### src/rtl/ddr_axi_arbiter.sv
// ddr_axi_arbiter: shares one DDR AXI4 port between cache and DMA.
// Read and write channels arbitrate independently, burst-locked, round-robin.
`ifndef DDR_ADDR_W
`define DDR_ADDR_W 32
`endif
`ifndef MIG_BUS_W
`define MIG_BUS_W 32
`endif

module ddr_axi_arbiter #(
  parameter int ADDR_W = `DDR_ADDR_W,
  parameter int DATA_W = `MIG_BUS_W,
  parameter int ID_W   = 1
) (
  input  logic                    clk,
  input  logic                    rst,
  // slave-side write address
  input  logic [2*ID_W-1:0]       s_axi_awid,
  input  logic [2*ADDR_W-1:0]     s_axi_awaddr,
  input  logic [15:0]             s_axi_awlen,
  input  logic [5:0]              s_axi_awsize,
  input  logic [3:0]              s_axi_awburst,
  input  logic [1:0]              s_axi_awlock,
  input  logic [7:0]              s_axi_awcache,
  input  logic [5:0]              s_axi_awprot,
  input  logic [7:0]              s_axi_awqos,
  input  logic [1:0]              s_axi_awvalid,
  output logic [1:0]              s_axi_awready,
  // slave-side write data
  input  logic [2*DATA_W-1:0]     s_axi_wdata,
  input  logic [2*(DATA_W/8)-1:0] s_axi_wstrb,
  input  logic [1:0]              s_axi_wlast,
  input  logic [1:0]              s_axi_wvalid,
  output logic [1:0]              s_axi_wready,
  // slave-side write response
  output logic [3:0]              s_axi_bresp,
  output logic [1:0]              s_axi_bvalid,
  input  logic [1:0]              s_axi_bready,
  // slave-side read address
  input  logic [2*ID_W-1:0]       s_axi_arid,
  input  logic [2*ADDR_W-1:0]     s_axi_araddr,
  input  logic [15:0]             s_axi_arlen,
  input  logic [5:0]              s_axi_arsize,
  input  logic [3:0]              s_axi_arburst,
  input  logic [1:0]              s_axi_arlock,
  input  logic [7:0]              s_axi_arcache,
  input  logic [5:0]              s_axi_arprot,
  input  logic [7:0]              s_axi_arqos,
  input  logic [1:0]              s_axi_arvalid,
  output logic [1:0]              s_axi_arready,
  // slave-side read data
  output logic [2*DATA_W-1:0]     s_axi_rdata,
  output logic [3:0]              s_axi_rresp,
  output logic [1:0]              s_axi_rlast,
  output logic [1:0]              s_axi_rvalid,
  input  logic [1:0]              s_axi_rready,
  // DDR-side write address
  output logic [ID_W-1:0]         m_axi_awid,
  output logic [ADDR_W-1:0]       m_axi_awaddr,
  output logic [7:0]              m_axi_awlen,
  output logic [2:0]              m_axi_awsize,
  output logic [1:0]              m_axi_awburst,
  output logic                    m_axi_awlock,
  output logic [3:0]              m_axi_awcache,
  output logic [2:0]              m_axi_awprot,
  output logic [3:0]              m_axi_awqos,
  output logic                    m_axi_awvalid,
  input  logic                    m_axi_awready,
  // DDR-side write data
  output logic [DATA_W-1:0]       m_axi_wdata,
  output logic [DATA_W/8-1:0]     m_axi_wstrb,
  output logic                    m_axi_wlast,
  output logic                    m_axi_wvalid,
  input  logic                    m_axi_wready,
  // DDR-side write response
  input  logic [1:0]              m_axi_bresp,
  input  logic                    m_axi_bvalid,
  output logic                    m_axi_bready,
  // DDR-side read address
  output logic [ID_W-1:0]         m_axi_arid,
  output logic [ADDR_W-1:0]       m_axi_araddr,
  output logic [7:0]              m_axi_arlen,
  output logic [2:0]              m_axi_arsize,
  output logic [1:0]              m_axi_arburst,
  output logic                    m_axi_arlock,
  output logic [3:0]              m_axi_arcache,
  output logic [2:0]              m_axi_arprot,
  output logic [3:0]              m_axi_arqos,
  output logic                    m_axi_arvalid,
  input  logic                    m_axi_arready,
  // DDR-side read data
  input  logic [DATA_W-1:0]       m_axi_rdata,
  input  logic [1:0]              m_axi_rresp,
  input  logic                    m_axi_rlast,
  input  logic                    m_axi_rvalid,
  output logic                    m_axi_rready
);

  localparam int SW = DATA_W / 8;

  typedef enum logic [1:0] {
    R_IDLE,
    R_ADDR,
    R_DATA
  } r_state_t;

  typedef enum logic [1:0] {
    W_IDLE,
    W_ADDR,
    W_DATA,
    W_RESP
  } w_state_t;

  r_state_t r_st, r_nxt;
  w_state_t w_st, w_nxt;
  logic     rgnt, rgnt_nxt, rprio, rprio_nxt;
  logic     wgnt, wgnt_nxt, wprio, wprio_nxt;
  int       ri, wi;

  assign ri = int'(rgnt);
  assign wi = int'(wgnt);

  assign m_axi_arid    = s_axi_arid[ri*ID_W +: ID_W];
  assign m_axi_araddr  = s_axi_araddr[ri*ADDR_W +: ADDR_W];
  assign m_axi_arlen   = s_axi_arlen[ri*8 +: 8];
  assign m_axi_arsize  = s_axi_arsize[ri*3 +: 3];
  assign m_axi_arburst = s_axi_arburst[ri*2 +: 2];
  assign m_axi_arlock  = s_axi_arlock[ri];
  assign m_axi_arcache = s_axi_arcache[ri*4 +: 4];
  assign m_axi_arprot  = s_axi_arprot[ri*3 +: 3];
  assign m_axi_arqos   = s_axi_arqos[ri*4 +: 4];

  assign m_axi_awid    = s_axi_awid[wi*ID_W +: ID_W];
  assign m_axi_awaddr  = s_axi_awaddr[wi*ADDR_W +: ADDR_W];
  assign m_axi_awlen   = s_axi_awlen[wi*8 +: 8];
  assign m_axi_awsize  = s_axi_awsize[wi*3 +: 3];
  assign m_axi_awburst = s_axi_awburst[wi*2 +: 2];
  assign m_axi_awlock  = s_axi_awlock[wi];
  assign m_axi_awcache = s_axi_awcache[wi*4 +: 4];
  assign m_axi_awprot  = s_axi_awprot[wi*3 +: 3];
  assign m_axi_awqos   = s_axi_awqos[wi*4 +: 4];

  assign m_axi_wdata = s_axi_wdata[wi*DATA_W +: DATA_W];
  assign m_axi_wstrb = s_axi_wstrb[wi*SW +: SW];
  assign m_axi_wlast = s_axi_wlast[wi];

  assign s_axi_rdata = {2{m_axi_rdata}};
  assign s_axi_rresp = {2{m_axi_rresp}};
  assign s_axi_rlast = {2{m_axi_rlast}};
  assign s_axi_bresp = {2{m_axi_bresp}};

  // read channel: grant, address forward, then burst data routing
  always_comb begin
    r_nxt         = r_st;
    rgnt_nxt      = rgnt;
    rprio_nxt     = rprio;
    m_axi_arvalid = 1'b0;
    m_axi_rready  = 1'b0;
    s_axi_arready = 2'b00;
    s_axi_rvalid  = 2'b00;
    unique case (r_st)
      R_IDLE: begin
        if (|s_axi_arvalid) begin
          rgnt_nxt = (&s_axi_arvalid) ? rprio : s_axi_arvalid[1];
          r_nxt    = R_ADDR;
        end
      end
      R_ADDR: begin
        m_axi_arvalid       = s_axi_arvalid[rgnt];
        s_axi_arready[rgnt] = m_axi_arready;
        if (s_axi_arvalid[rgnt] && m_axi_arready)
          r_nxt = R_DATA;
      end
      R_DATA: begin
        m_axi_rready       = s_axi_rready[rgnt];
        s_axi_rvalid[rgnt] = m_axi_rvalid;
        if (m_axi_rvalid && s_axi_rready[rgnt] && m_axi_rlast) begin
          r_nxt     = R_IDLE;
          rprio_nxt = ~rgnt;
        end
      end
      default: r_nxt = R_IDLE;
    endcase
  end

  // read channel state register
  always_ff @(posedge clk) begin
    if (rst) begin
      r_st  <= R_IDLE;
      rgnt  <= 1'b0;
      rprio <= 1'b0;
    end else begin
      r_st  <= r_nxt;
      rgnt  <= rgnt_nxt;
      rprio <= rprio_nxt;
    end
  end

  // write channel: grant, address, gated data, then response routing
  always_comb begin
    w_nxt         = w_st;
    wgnt_nxt      = wgnt;
    wprio_nxt     = wprio;
    m_axi_awvalid = 1'b0;
    m_axi_wvalid  = 1'b0;
    m_axi_bready  = 1'b0;
    s_axi_awready = 2'b00;
    s_axi_wready  = 2'b00;
    s_axi_bvalid  = 2'b00;
    unique case (w_st)
      W_IDLE: begin
        if (|s_axi_awvalid) begin
          wgnt_nxt = (&s_axi_awvalid) ? wprio : s_axi_awvalid[1];
          w_nxt    = W_ADDR;
        end
      end
      W_ADDR: begin
        m_axi_awvalid       = s_axi_awvalid[wgnt];
        s_axi_awready[wgnt] = m_axi_awready;
        if (s_axi_awvalid[wgnt] && m_axi_awready)
          w_nxt = W_DATA;
      end
      W_DATA: begin
        m_axi_wvalid       = s_axi_wvalid[wgnt];
        s_axi_wready[wgnt] = m_axi_wready;
        if (s_axi_wvalid[wgnt] && m_axi_wready && s_axi_wlast[wgnt])
          w_nxt = W_RESP;
      end
      W_RESP: begin
        m_axi_bready       = s_axi_bready[wgnt];
        s_axi_bvalid[wgnt] = m_axi_bvalid;
        if (m_axi_bvalid && s_axi_bready[wgnt]) begin
          w_nxt     = W_IDLE;
          wprio_nxt = ~wgnt;
        end
      end
      default: w_nxt = W_IDLE;
    endcase
  end

  // write channel state register
  always_ff @(posedge clk) begin
    if (rst) begin
      w_st  <= W_IDLE;
      wgnt  <= 1'b0;
      wprio <= 1'b0;
    end else begin
      w_st  <= w_nxt;
      wgnt  <= wgnt_nxt;
      wprio <= wprio_nxt;
    end
  end

endmodule

### config.mk
export PLATFORM = ihp-sg13g2
export DESIGN_NAME = ddr_axi_arbiter
export DESIGN_NICKNAME = d
export VERILOG_FILES = /design/src/rtl/ddr_axi_arbiter.sv
export SDC_FILE = /design/constraint.sdc
export NUM_CORES = 1
export LEC_CHECK = 0
export ABC_AREA = 1
export BUFFER_PORTS_ARGS = -buffer_cell sg13g2_buf_2
export CAP_MARGIN = 20
export CORE_AREA = 25 25 183 186
export DETAILED_ROUTE_END_ITERATION = 8
export DIE_AREA = 0 0 208 211
export SKIP_LAST_GASP = 1
export SLEW_MARGIN = 20
export SYNTH_ARGS = -nofsm -noshare
export SYNTH_HDL_FRONTEND = slang
export SYNTH_SLANG_ARGS = --single-unit
### constraint.sdc
create_clock -name clk -period 2.7 [get_ports clk]
set_clock_uncertainty 0.15 [all_clocks]
set_input_delay 0.135 -clock clk [delete_from_list [all_inputs] [get_ports clk]]
set_output_delay 0.135 -clock clk [all_outputs]
set_load 0.02 [all_outputs]
* Yosys cells after proc, flatten, opt, wreduce, memory -nomap -nowiden
Index checks and enable logic that the tools add are counted.
** Storage, ports and cells
- Register bits after elaboration :: 8
- Logic and storage cells :: 114
- Bits in read-only memories :: 0
- RAM bits :: 0
- Input bits :: 360
- Output and inout bits :: 242
- Bits in latches :: 0
- Memories kept :: 0
** Cells by class
- Multipliers :: 2
- Equality and inequality tests :: 12
- Magnitude comparators :: 6
- Bitwise operators :: 7
- Add/sub/neg operators :: 0
- Mux-type cells :: 42
- Shifts and indexed selects :: 18
- Reduce and logical (&&, ||, !) cells :: 21
- Div/mod/pow operators :: 0
** Operators with widths (number)
- 64-bit by 7-bit variable part select with 32-bit output :: 3
- 6-bit by 32-bit variable part select with 3-bit output :: 2
- 8-bit by 4-bit variable part select with 4-bit output :: 5
- 16-bit by 5-bit variable part select with 8-bit output :: 2
- 1-bit two-way mux :: 26
- 2-bit two-way mux :: 12
- 2-bit != test, second input constant :: 7
- 2-bit AND reduction :: 6
- 6-bit by 4-bit variable part select with 3-bit output :: 2
- 2-bit AND :: 5
- 1-bit logical AND :: 9
- 1-bit by 2-bit < comparator with 1-bit output, second input constant :: 4
- 2-bit case mux with 4 select lines :: 1
- 4-bit by 3-bit variable part select with 2-bit output :: 2
- 2-bit == test, second input constant :: 3
- 1-bit by 2-bit multiplier with 3-bit output, second input constant :: 2
- 2-bit case mux with 3 select lines :: 1
- 2-bit by 1-bit == test with 1-bit output, second input constant :: 2
- 2-bit zero test :: 2
- 4-bit AND reduction :: 1
- 2-bit OR reduction :: 2
- 2-bit by 2-bit variable part select with 1-bit output :: 2
- 3-bit AND reduction :: 1
- 1-bit demux with 1-bit select :: 2
- other kinds (2) :: 4

* Depth between registers and ports, before layout
Gate-level depths: netlist (run 1).
- Word-level depth :: 6
- Gate-level depth with buffers :: 9
- Depth with buffers taken out :: 8

* Worst setup path before layout (run 1)
No wires, ideal clock.
- Kind :: reg2out
- Start :: register wgnt
- End :: output port s_axi_wready[0]
- Setup slack :: 1.557 ns
- Stages on the path, launching flop included :: 6
- Data required time :: 2.415 ns
- Arrival :: 0.858 ns
- Path buffers :: 4
- Cells stage by stage :: dfrbpq_1 buf_8 buf_16 buf_8 buf_4 nor4_1
** Between the ends
- Word-level cells in the longest chain between the ends :: 6
- Elaborated cells on any way between the ends :: 7
- Those cells by class :: order compare: 2; mux: 3; bitwise: 1; reduce/logical: 1
** Ends and longest elaborated chain
- start, declared :: RTL line 117 : logic wgnt, wgnt_nxt, wprio, wprio_nxt;
- start signal, assigned :: RTL line 249 : wgnt <= wgnt_nxt;
- 1-bit by 2-bit < comparator with 1-bit output (not written as such) / 1-bit greater-or-equal comparator (equally long branches) :: RTL line 225 : s_axi_wready[wgnt] = m_axi_wready;
- 1-bit logical AND (not written as such) :: RTL line 225
- 1-bit two-way mux (not written as such) :: RTL line 225
- 1-bit demux with 1-bit select * :: RTL line 225
- 2-bit AND (no source line) *
- 2-bit two-way mux * :: RTL line 210 : unique case (w_st)
- end, declared :: RTL line 34 : output logic [1:0] s_axi_wready,
Every way passes the cells marked *; elsewhere a longest branch is shown, timed or not.

* Worst setup path after layout (run 1)
- Start :: register wgnt
- End :: output port m_axi_awaddr[6]
** Between the ends
- Word-level cells in the longest chain between the ends :: 1
** Ends and longest elaborated chain
- 64-bit by 7-bit variable part select with 32-bit output :: RTL line 134 : assign m_axi_awaddr = s_axi_awaddr[wi*ADDR_W +: ADDR_W];
- end, declared :: RTL line 59 : output logic [ADDR_W-1:0] m_axi_awaddr,
Every way passes these cells.

==> results of run 1 <==
[where the power goes]
group	switching, mW	internal (mW)	total (mW)
clock	0.0311	0.0815	0.114
combinational	0.377	0.411	0.788
sequential	0.0113	0.177	0.188
total	0.420	0.669	1.09
[worst max path at each step]
stage | slack (ns) | depth (start not counted) | startpoint | endpoint
after floorplan | 1.56 | 5 | wgnt$_SDFFE_PP0P_ | s_axi_wready[0]
after detailed placement | 1.10 | 5 | wgnt$_SDFFE_PP0P_ | m_axi_awaddr[6]
final | 0.98 | 5 | wgnt$_SDFFE_PP0P_ | m_axi_awaddr[6]
after global routing | 0.87 | 5 | wgnt$_SDFFE_PP0P_ | m_axi_awaddr[27]
after CTS | 0.96 | 5 | wgnt$_SDFFE_PP0P_ | m_axi_awaddr[6]
after global placement | 1.13 | 5 | wgnt$_SDFFE_PP0P_ | m_axi_wdata[11]
[state kept, by name, summed over array words and instances (netlist names)]
register  cells
rgnt          1
rprio         1
wgnt          1
wprio         1
w_st          2
r_st          2
[per-stage QoR]
stage                     util [%]  setup WS [ns]  hold WS [ns]  instances  power (mW)
after floorplan                  -           1.56        0.0377        352       0.677
after global placement        34.5           1.13         0.120        779       0.977
after detailed placement      34.5           1.10         0.120        779       0.983
after CTS                     34.7          0.957        0.0485        782        1.10
after global routing          34.7          0.867        0.0601        782        1.15
final                         34.7          0.975        0.0386        782        1.09
[kinds of logic after synthesis]
kind of cell | share of synthesized area (%)
multiplexers | 58.6
flip-flops | 8.32
buffers and inverters | 19.6
other | 0.154
AO/OA/AOI/OAI | 3.27
AND/OR/NAND/NOR | 10.1
[cell usage after synthesis, drive strengths merged]
cell    instances
tiehi           1
nand2          24
nor4            4
inv            16
nand2b          2
and2            2
dfrbpq          8
o21ai           7
buf            94
a21oi          10
nor3            4
mux2          152
nor2           12
nor2b           4
nand3           5
[layer usage]
layer,wire length (um),global-route usage [%],up-vias
Metal4,186,0,0
Metal5,0,0,-
Metal3,18500,17.8,37
Metal2,11900,15.5,1743
Metal1,-,-,1991
[worst reg2reg max path, stage delays in order, from the launching register on]
cell and delay (ns):
dfrbpq_1 0.24, buf_1 0.17, inv_1 0.10, nand2b_1 0.06
o21ai_1 0.07, nor2_1 0.12, nand2_1 0.08, a21oi_1 0.08
[final cells by class]
cell class                      instances  share of cell area (%)
Multi-Input combinational cell        226                    39.0
Sequential cell                         8                    4.51
Inverter                               16                    1.17
Clock buffer                            3                   0.815
Tie cell                                8                   0.668
Timing Repair Buffer                  521                    53.9
==> impl_results.md, run 1 <==
- Rel. slew slack: 90.3%
- Leakage: approximately 1100 nW
- Yosys top cell by area: mux2_1
- Area of the multi-input gates: ~3400 sq um
- Crit path launch type: flip-flop
- Worst EP arrival: 1.44 ns
- Crit share post-route: a little under two thirds
- Routed Antenna Nets: 0
- Via count: about 3800
- Final hold violations: 0
- Final design area excluding fillers: a little under 9000 sq um
- Top Ports: 602
- Clock Tree Buf Depth: 2
- Dominant cells by area after synthesis: mux2_1, buf_1, dfrbpq_1
- Final GP Congestion: between 0.7 and 0.8
- TritonRoute pass-1 iters: 4
- Final TNS setup: 0 ns
- Post-Synthesis Cells: between 300 and 400
- ANT cells: 0
- #FFs+latches synth: 8
- DR DRC count: 0
- First-pass GRT wire length: approximately 39 mm
- Max Cap Violations: 0
- Fmax: around 580 MHz
- Num tapcells: 0
- Min-Delay Endpoint: r_st[1]$_SDFFE_PP0P_
- R2R cell count: 7
- Fillcell total: about 1600
- Largest net degree at the start of global routing: 9
- Max-fanout violation count: 0
- Worst hold-check path type: in -> reg
- Most frequent cells in the layout: buf_2, mux2_1, buf_1
- DP Area: between 8000 and 9000 sq um
- Initial Util: between 10% and 20%
- Maximum fanout along the worst path: 8
- NumNets Final: 1144
- DRT Wirelength: just over 30 mm
- Final global-route overflow total: 0
- Netlist cell types: 23
- Register-to-register setup slack: 1.50 ns
- Initial antenna violation count: 0
- Worst EP required: approximately 2.4 ns
- Clock latency on the worst-skew pair: around 0.12 ns
- Vias/cell: just under 5
- Reg2reg end: r_st[1]$_SDFFE_PP0P_
- DR iter-0 viols: between 100 and 150
- DIE AREA: 43900 sq um
- WL/cell: between 30 and 40 um
- Part of the Yosys area used for sequential elements: 8.32%
- TritonCTS buffer count: 3
- Slowest-stage cell, CP: dfrbpq_1
- Tmin final: between 1.5 and 2 ns
- Hold buffers post-CTS: 0
- Die span in y: between 200 and 250 um
- H-tree levels: 1
- Mapped cell area: between 4000 and 5000 sq um
- DPL Wire Length: roughly 29 mm
- Unrepaired setup endpoints after global routing: false
- Critical-path cell list: buf_2, buf_1, buf_1, mux2_1, buf_2
- Syn Area/Cell: 13.7 sq um
- Area growth syn-to-layout: 84.4%
- Post-CTS setup buffers: 0
- Hold path startpoint: rst
- Layout cell share with drive strength beyond 1: 64.3%
- Worst r2r src: rgnt$_SDFFE_PP0P_
- Vias in the first global route: just over 4000
- Row Count: 42
- Max Slew Vio Count: 0
- CP Capture Type: output port
- Delay-heaviest family, CP: buffers and inverters
- CTS tree: built
- # clock sinks: 8
- Status: complete, no violations
- GRT Total Usage: 8.40%
- Least-Margin Pin Slew: 0.243 ns
- DIE WIDTH: around 210 um
- Register area: between 300 and 400 sq um
- Clk Tree Root Cell: buf_8
- Worst setup path class: reg -> out
- Area share of the largest cell type after synthesis: just under 60%
- Synth warnings: 1
- Post-CTS sizing: 0
- Core ar.: 25000 sq um
- IR Drop Worst-Case VDD: 1200 uV
- Hold path cells: 2
- Pwr Density: approximately 130 nW/um^2
- Setup violations, final: 0
- Max stage delay on crit path: roughly 0.32 ns
- Port Buffers: about 490
- Most common cell after layout, fill and taps aside: buf_2
- Worst-path clk slew: around 0.02 ns
- WP buf/inv: 4
Power figures use the tool's default switching activity.
==> run 2: changes to the inputs <==
ABC_AREA = 0   (was 1)
CORE_AREA = 25 25 179 182   (was 25 25 183 186)
DIE_AREA = 0 0 204 207   (was 0 0 208 211)
clock period = 1.5 ns   (was 2.7 ns; I/O delays follow)
==> impl_results.md, run 2 <==
- Area share of the largest cell type after synthesis: 59.5% (+0.99 points)
- Most common cell in the netlist: mux2_1
- Worst setup path class: reg -> out
- Post-CTS setup buffers: 0 (unchanged)
- # clock sinks: 8 (unchanged)
- Setup violations, final: 0 (unchanged)
- Delay-heaviest family, CP: buffers and inverters
- ANT cells: 0 (unchanged)
- Layout cell share with drive strength beyond 1: 67.1% (+2.8 points)
- Hold path cells: 0 (-2)
- Most frequent cells in the layout: buf_2, mux2_1, buf_1
- Power Total: 1.76 mW (+61%)
- #FFs+latches synth: 8 (unchanged)
- WHS: 0.0000216 ns (-0.0386 ns)
- Final hold violations: 0 (unchanged)
- Worst r2r src: wgnt$_SDFFE_PP0P_
- First-pass GRT wire length: 39.5 mm (+2.1%)
- Rel. slew slack: 89.5% (-0.80 points)
- Vias/cell: 4.92 (+2.0%)
- Mapped cell area: 4780 sq um (+1.6%)
- Area growth syn-to-layout: 85.3%
- Initial antenna violation count: 0 (unchanged)
- Top Ports: 602 (unchanged)
- DPL Wire Length: 29.1 mm (about the same)
- Critical-path cell list: buf_2, buf_1, mux2_1, buf_2
- DIE AREA: 42200 sq um (-3.8%)
- Maximum fanout along the worst path: 8 (unchanged)
- DIE WIDTH: 204 um (-1.9%)
- Biggest regs: r_st x2, w_st x2
- Clock Tree Buf Depth: 2 (unchanged)
- Reg2reg end: w_st[0]$_SDFFE_PP0P_
- DR DRC count: 0 (unchanged)
- Dominant cells by area after synthesis: mux2_1, buf_1, dfrbpq_1
- Via count: 3768 (-0.080%)
- Most common cell after layout, fill and taps aside: buf_2
- Slowest-stage cell, CP: dfrbpq_1
- Final GP Congestion: 0.716 (-3.1%)
- Vias in the first global route: 4223 (+3.9%)
- Leakage: 1010 nW (-7.6%)
- DR iter-0 viols: 121 (-19%)
- Least-Margin Pin Slew: 0.264 ns (+0.0202 ns)
- GRT Total Usage: 9.09% (+0.69 points)
- Unrepaired setup endpoints after global routing: false
- Post-CTS sizing: 0 (unchanged)
- Status: complete, no violations
- Num tapcells: 0 (unchanged)
- Hold path startpoint: m_axi_rdata[16]
- Crit share post-route: slightly below 90%
- Fmax: a little under 800 MHz
- Register-to-register setup slack: 0.40 ns (-1.10 ns)
- H-tree levels: 1 (unchanged)
- NumNets Final: 1128 (-1.4%)
- Routed Antenna Nets: 0 (unchanged)
- Main synth FF type: dfrbpq_1
- Post-Synthesis Cells: 326 (-5.5%)
- Row Count: 41 (-2.4%)
- Worst-path clk slew: 0.02 ns (about the same)
- Worst EP required: 1.27 ns (-1.14 ns)
- Most frequent CP cell: buf_2
- Fillcell total: 1517 (-7.3%)
- Tmin final: 1.30 ns
- Finished Layout Cells: 766 (-2.0%)
- Worst EP arrival: 1.07 ns (-0.37 ns)
- Die span in y: 207 um (-1.9%)
- TritonRoute pass-1 iters: 4 (unchanged)
- Crit path launch type: flip-flop
- Part of the Yosys area used for sequential elements: 8.19% (-0.13 points)
- WP buf/inv: 3 (-1)
- Worst hold-check path type: in -> out
- R2R cell count: 4 (-3)
- Core ar.: 23700 sq um (-5.1%)
- Final TNS setup: 0 ns (unchanged)
- IR Drop Worst-Case VDD: 4800 uV (+300%)
- Max-fanout violation count: 0 (unchanged)
- Yosys top cell by area: mux2_1
- DRT Wirelength: 30.9 mm (+1.1%)
- TritonCTS buffer count: 3 (unchanged)
- CP Capture Type: output port
- Clock latency on the worst-skew pair: 0.12 ns (about the same)
- WL/cell: 40.3 um (+3.2%)
- Max stage delay on crit path: 0.27 ns (-0.05 ns)
- Syn Area/Cell: 14.7 sq um (+7.5%)
- Largest net degree at the start of global routing: 9 (unchanged)
- Netlist cell types: 24 (+4.3%)
- CTS tree: built
- Min-Delay Endpoint: s_axi_rdata[16]
- Max Cap Violations: 0 (unchanged)
- Initial Util: 20.2% (+1.3 points)
- DP Cell Count: 762 (-2.2%)
- Port Buffers: 493 (unchanged)
- Hold buffers post-CTS: 1 (+1)
- Clk Tree Root Cell: buf_8
- Max Slew Vio Count: 0 (unchanged)
- Pwr Density: 199 nW/um^2 (+58%)
- Synth cell count leaders: mux2_1, buf_1, nor2_1
- Final global-route overflow total: 0 (unchanged)
- Synth warnings: 1 (unchanged)
run 2: cell types whose count changed after synthesis, moves of 6 or more:
cell	change
inv_1	-12
o21ai_1	-7
and2_1	+6
buf_4	+7
nand2_1	-17
run 2: cell families after synthesis:
kind of cell | synth area share, %
muxes | 60.4
buffers and inverters | 19.4
AOI/OAI and AO/OA | 2.58
other | 0.152
and+or+nand+nor | 9.33
DFF | 8.19
run 2: power by group:
group          switching, mW  total, mW  internal, mW
registers             0.0125      0.316         0.303
logic                  0.568       1.24         0.671
clock network         0.0573      0.205         0.147
total                  0.638       1.76          1.12
run 2: metal layers:
| metal | up-vias | GRT usage (%) | routed length (um) |
|---|---|---|---|
| Metal2 | 1771 | 17.1 | 12400 |
| Metal3 | 42 | 18.8 | 18200 |
| Metal1 | 1955 | - | - |
| Metal5 | - | 0 | 0 |
| Metal4 | 0 | 0 | 360 |
run 2: area by class of cell:
class,count,area [sq um],area share [%]
Timing Repair Buffer,527,4870,54.9
Multi-Input combinational cell,217,3460,39.0
Sequential cell,8,392,4.42
Clock buffer,3,70.8,0.798
Tie cell,8,58.1,0.655
Inverter,3,18.1,0.205
run 2: how the worst max path moves through the flow:
| stage | cells past startpoint | end | start |
|---|---|---|---|
| global route | 4 | m_axi_awsize[1] | wgnt$_SDFFE_PP0P_ |
| floorplan | 4 | w_st[0]$_SDFFE_PP0P_ | wgnt$_SDFFE_PP0P_ |
| finish | 4 | m_axi_araddr[12] | rgnt$_SDFFE_PP0P_ |
| detailed placement | 4 | m_axi_arlock | rgnt$_SDFFE_PP0P_ |
| global placement | 4 | m_axi_arlock | rgnt$_SDFFE_PP0P_ |
| CTS | 4 | m_axi_arlock | rgnt$_SDFFE_PP0P_ |
run 2: stage by stage:
step	setup slack, ns	instance area (sq um)	utilization [%]
final	0.200	8870	37.4
after global routing	0.148	8870	37.4
after CTS	0.183	8870	37.4
after detailed placement	0.331	8780	37.0
after global placement	0.347	8780	37.0
after floorplan	0.531	4840	-
==> run 3: changes to the inputs <==
HOLD_SLACK_MARGIN = 0.02   (was not set)
RECOVER_POWER = 100   (was not set)
clock period = 1.6 ns   (was 1.5 ns; I/O delays follow)
==> impl_results.md, run 3 (synthesis results as in run 2) <==
- Worst setup path class: reg -> out
- Most frequent cells in the layout: buf_2, buf_1, mux2_1
- DIE AREA: 42200 sq um (unchanged)
- DIE WIDTH: 204 um (unchanged)
- Vias in the first global route: 4386 (+3.9%)
- Crit share post-route: between 90% and 100%
- Crit path launch type: flip-flop
- Leakage: 975 nW (-3.2%)
- DR iter-0 viols: 143 (+18%)
- Maximum fanout along the worst path: 8 (unchanged)
- Num tapcells: 0 (unchanged)
- ANT cells: 0 (unchanged)
- Final global-route overflow total: 0 (unchanged)
- Fmax: between 600 and 700 MHz
- WL/cell: 41.4 um (+2.7%)
- Final TNS setup: 0 ns (unchanged)
- Top Ports: 602 (unchanged)
- Worst hold-check path type: in -> reg
- NumNets Final: 1171 (+3.8%)
- Worst EP arrival: 1.25 ns (+0.18 ns)
- Setup violations, final: 0 (unchanged)
- Worst-path clk slew: 0.02 ns (about the same)
- # clock sinks: 8 (unchanged)
- H-tree levels: 1 (unchanged)
- Worst EP required: 1.37 ns (+0.10 ns)
- Largest net degree at the start of global routing: 9 (unchanged)
- Max Cap Violations: 0 (unchanged)
- Most common cell after layout, fill and taps aside: buf_2
- Clock latency on the worst-skew pair: 0.12 ns (about the same)
- Biggest regs: r_st x2, w_st x2
- CP Capture Type: output port
- Pwr Density: 186 nW/um^2 (-6.3%)
- Unrepaired setup endpoints after global routing: false
- GRT Total Usage: 9.89% (+0.80 points)
- Status: complete, no violations
- Max Slew Vio Count: 0 (unchanged)
- Final hold violations: 0 (unchanged)
- Final Util: 38.5% (+1.1 points)
- DR DRC count: 0 (unchanged)
- Port Buffers: 493 (unchanged)
- Initial Util: 20.2% (unchanged)
- Routed Antenna Nets: 0 (unchanged)
- TritonCTS buffer count: 3 (unchanged)
- Least-Margin Pin Slew: 0.236 ns (-0.0272 ns)
- Vias/cell: 4.81 (-2.1%)
- Clock Tree Buf Depth: 2 (unchanged)
- CTS tree: built
- First-pass GRT wire length: 42.9 mm (+8.4%)
- Row Count: 41 (unchanged)
- Die span in y: 207 um (unchanged)
- DPL Wire Length: 28.9 mm (-0.52%)
- Tmin final: about 1.5 ns
- Post-CTS setup buffers: 0 (unchanged)
- Hold buffers post-CTS: 43 (+42)
- Rel. slew slack: 90.6% (+1.1 points)
- Power Total: 1.70 mW (-3.5%)
- DRT Wirelength: 33.5 mm (+8.4%)
- Final GP Congestion: 0.710 (-0.88%)
- Core ar.: 23700 sq um (unchanged)
- TritonRoute pass-1 iters: 4 (unchanged)
- IR Drop Worst-Case VDD: 4520 uV (-5.8%)
- Initial antenna violation count: 0 (unchanged)
- Clk Tree Root Cell: buf_8
- Layout cell share with drive strength beyond 1: 42.2% (-25 points)
- Via count: 3895 (+3.4%)
- Area growth syn-to-layout: 90.9%
- Max-fanout violation count: 0 (unchanged)
- Post-CTS sizing: 0 (unchanged)
[run 3: area by class of cell]
| cell class | instances | area [sq um] |
|---|---|---|
| multi-input cells | 217 | 3450 |
| repair buffers | 570 | 5150 |
| fillers | 1586 | 14600 |
| clock buffers | 3 | 70.8 |
| tie cells | 8 | 58.1 |
| inverters | 3 | 18.1 |
| flip-flops and latches | 8 | 392 |
[run 3: worst max-delay path, stage by stage (launching register included)]
cell and delay [ns]:
dfrbpq_1 0.24, buf_8 0.11, buf_1 0.18, buf_1 0.26
mux2_1 0.21, buf_1 0.12
[run 3: where the power goes]
group | internal [mW] | switching, mW
Clock | 0.138 | 0.0554
Sequential | 0.284 | 0.00808
Combinational | 0.605 | 0.608
Total | 1.03 | 0.671
[run 3: final timing paths]
check / slack, ns / cells past startpoint / from / endpoint
max: 0.12 / 5 / wgnt$_SDFFE_PP0P_ / m_axi_awaddr[15]
max reg2reg: 0.14 / 5 / rgnt$_SDFFE_PP0P_ / r_st[1]$_SDFFE_PP0P_
min: 0.04 / 3 / s_axi_wlast[0] / w_st[0]$_SDFFE_PP0P_
min reg2reg: 0.17 / 1 / r_st[1]$_SDFFE_PP0P_ / r_st[0]$_SDFFE_PP0P_
[run 3: per-layer routing]
layer / wire length (um) / part of all wire [%] / up-vias / global-route usage (%)
Metal5: 0 / 0 / - / 0
Metal4: 177 / 0.53 / 0 / 0
Metal3: 18400 / 55 / 36 / 19.2
Metal2: 15000 / 45 / 1817 / 20.3
Metal1: - / - / 2042 / -
[run 3: stage by stage]
| step | cell area (sq um) | setup WS [ns] | hold WS, ns | instances |
|---|---|---|---|---|
| 2_1_floorplan | 4840 | 0.631 | 0.0393 | 333 |
| 4_1_cts | 9450 | 0.127 | 0.0241 | 809 |
| 3_3_place_gp | 8670 | 0.356 | 0.0101 | 763 |
| 3_5_place_dp | 8670 | 0.319 | 0.0101 | 763 |
| 6_report | 9130 | 0.120 | 0.0353 | 809 |
| 5_1_grt | 9130 | 0.0340 | 0.0429 | 809 |
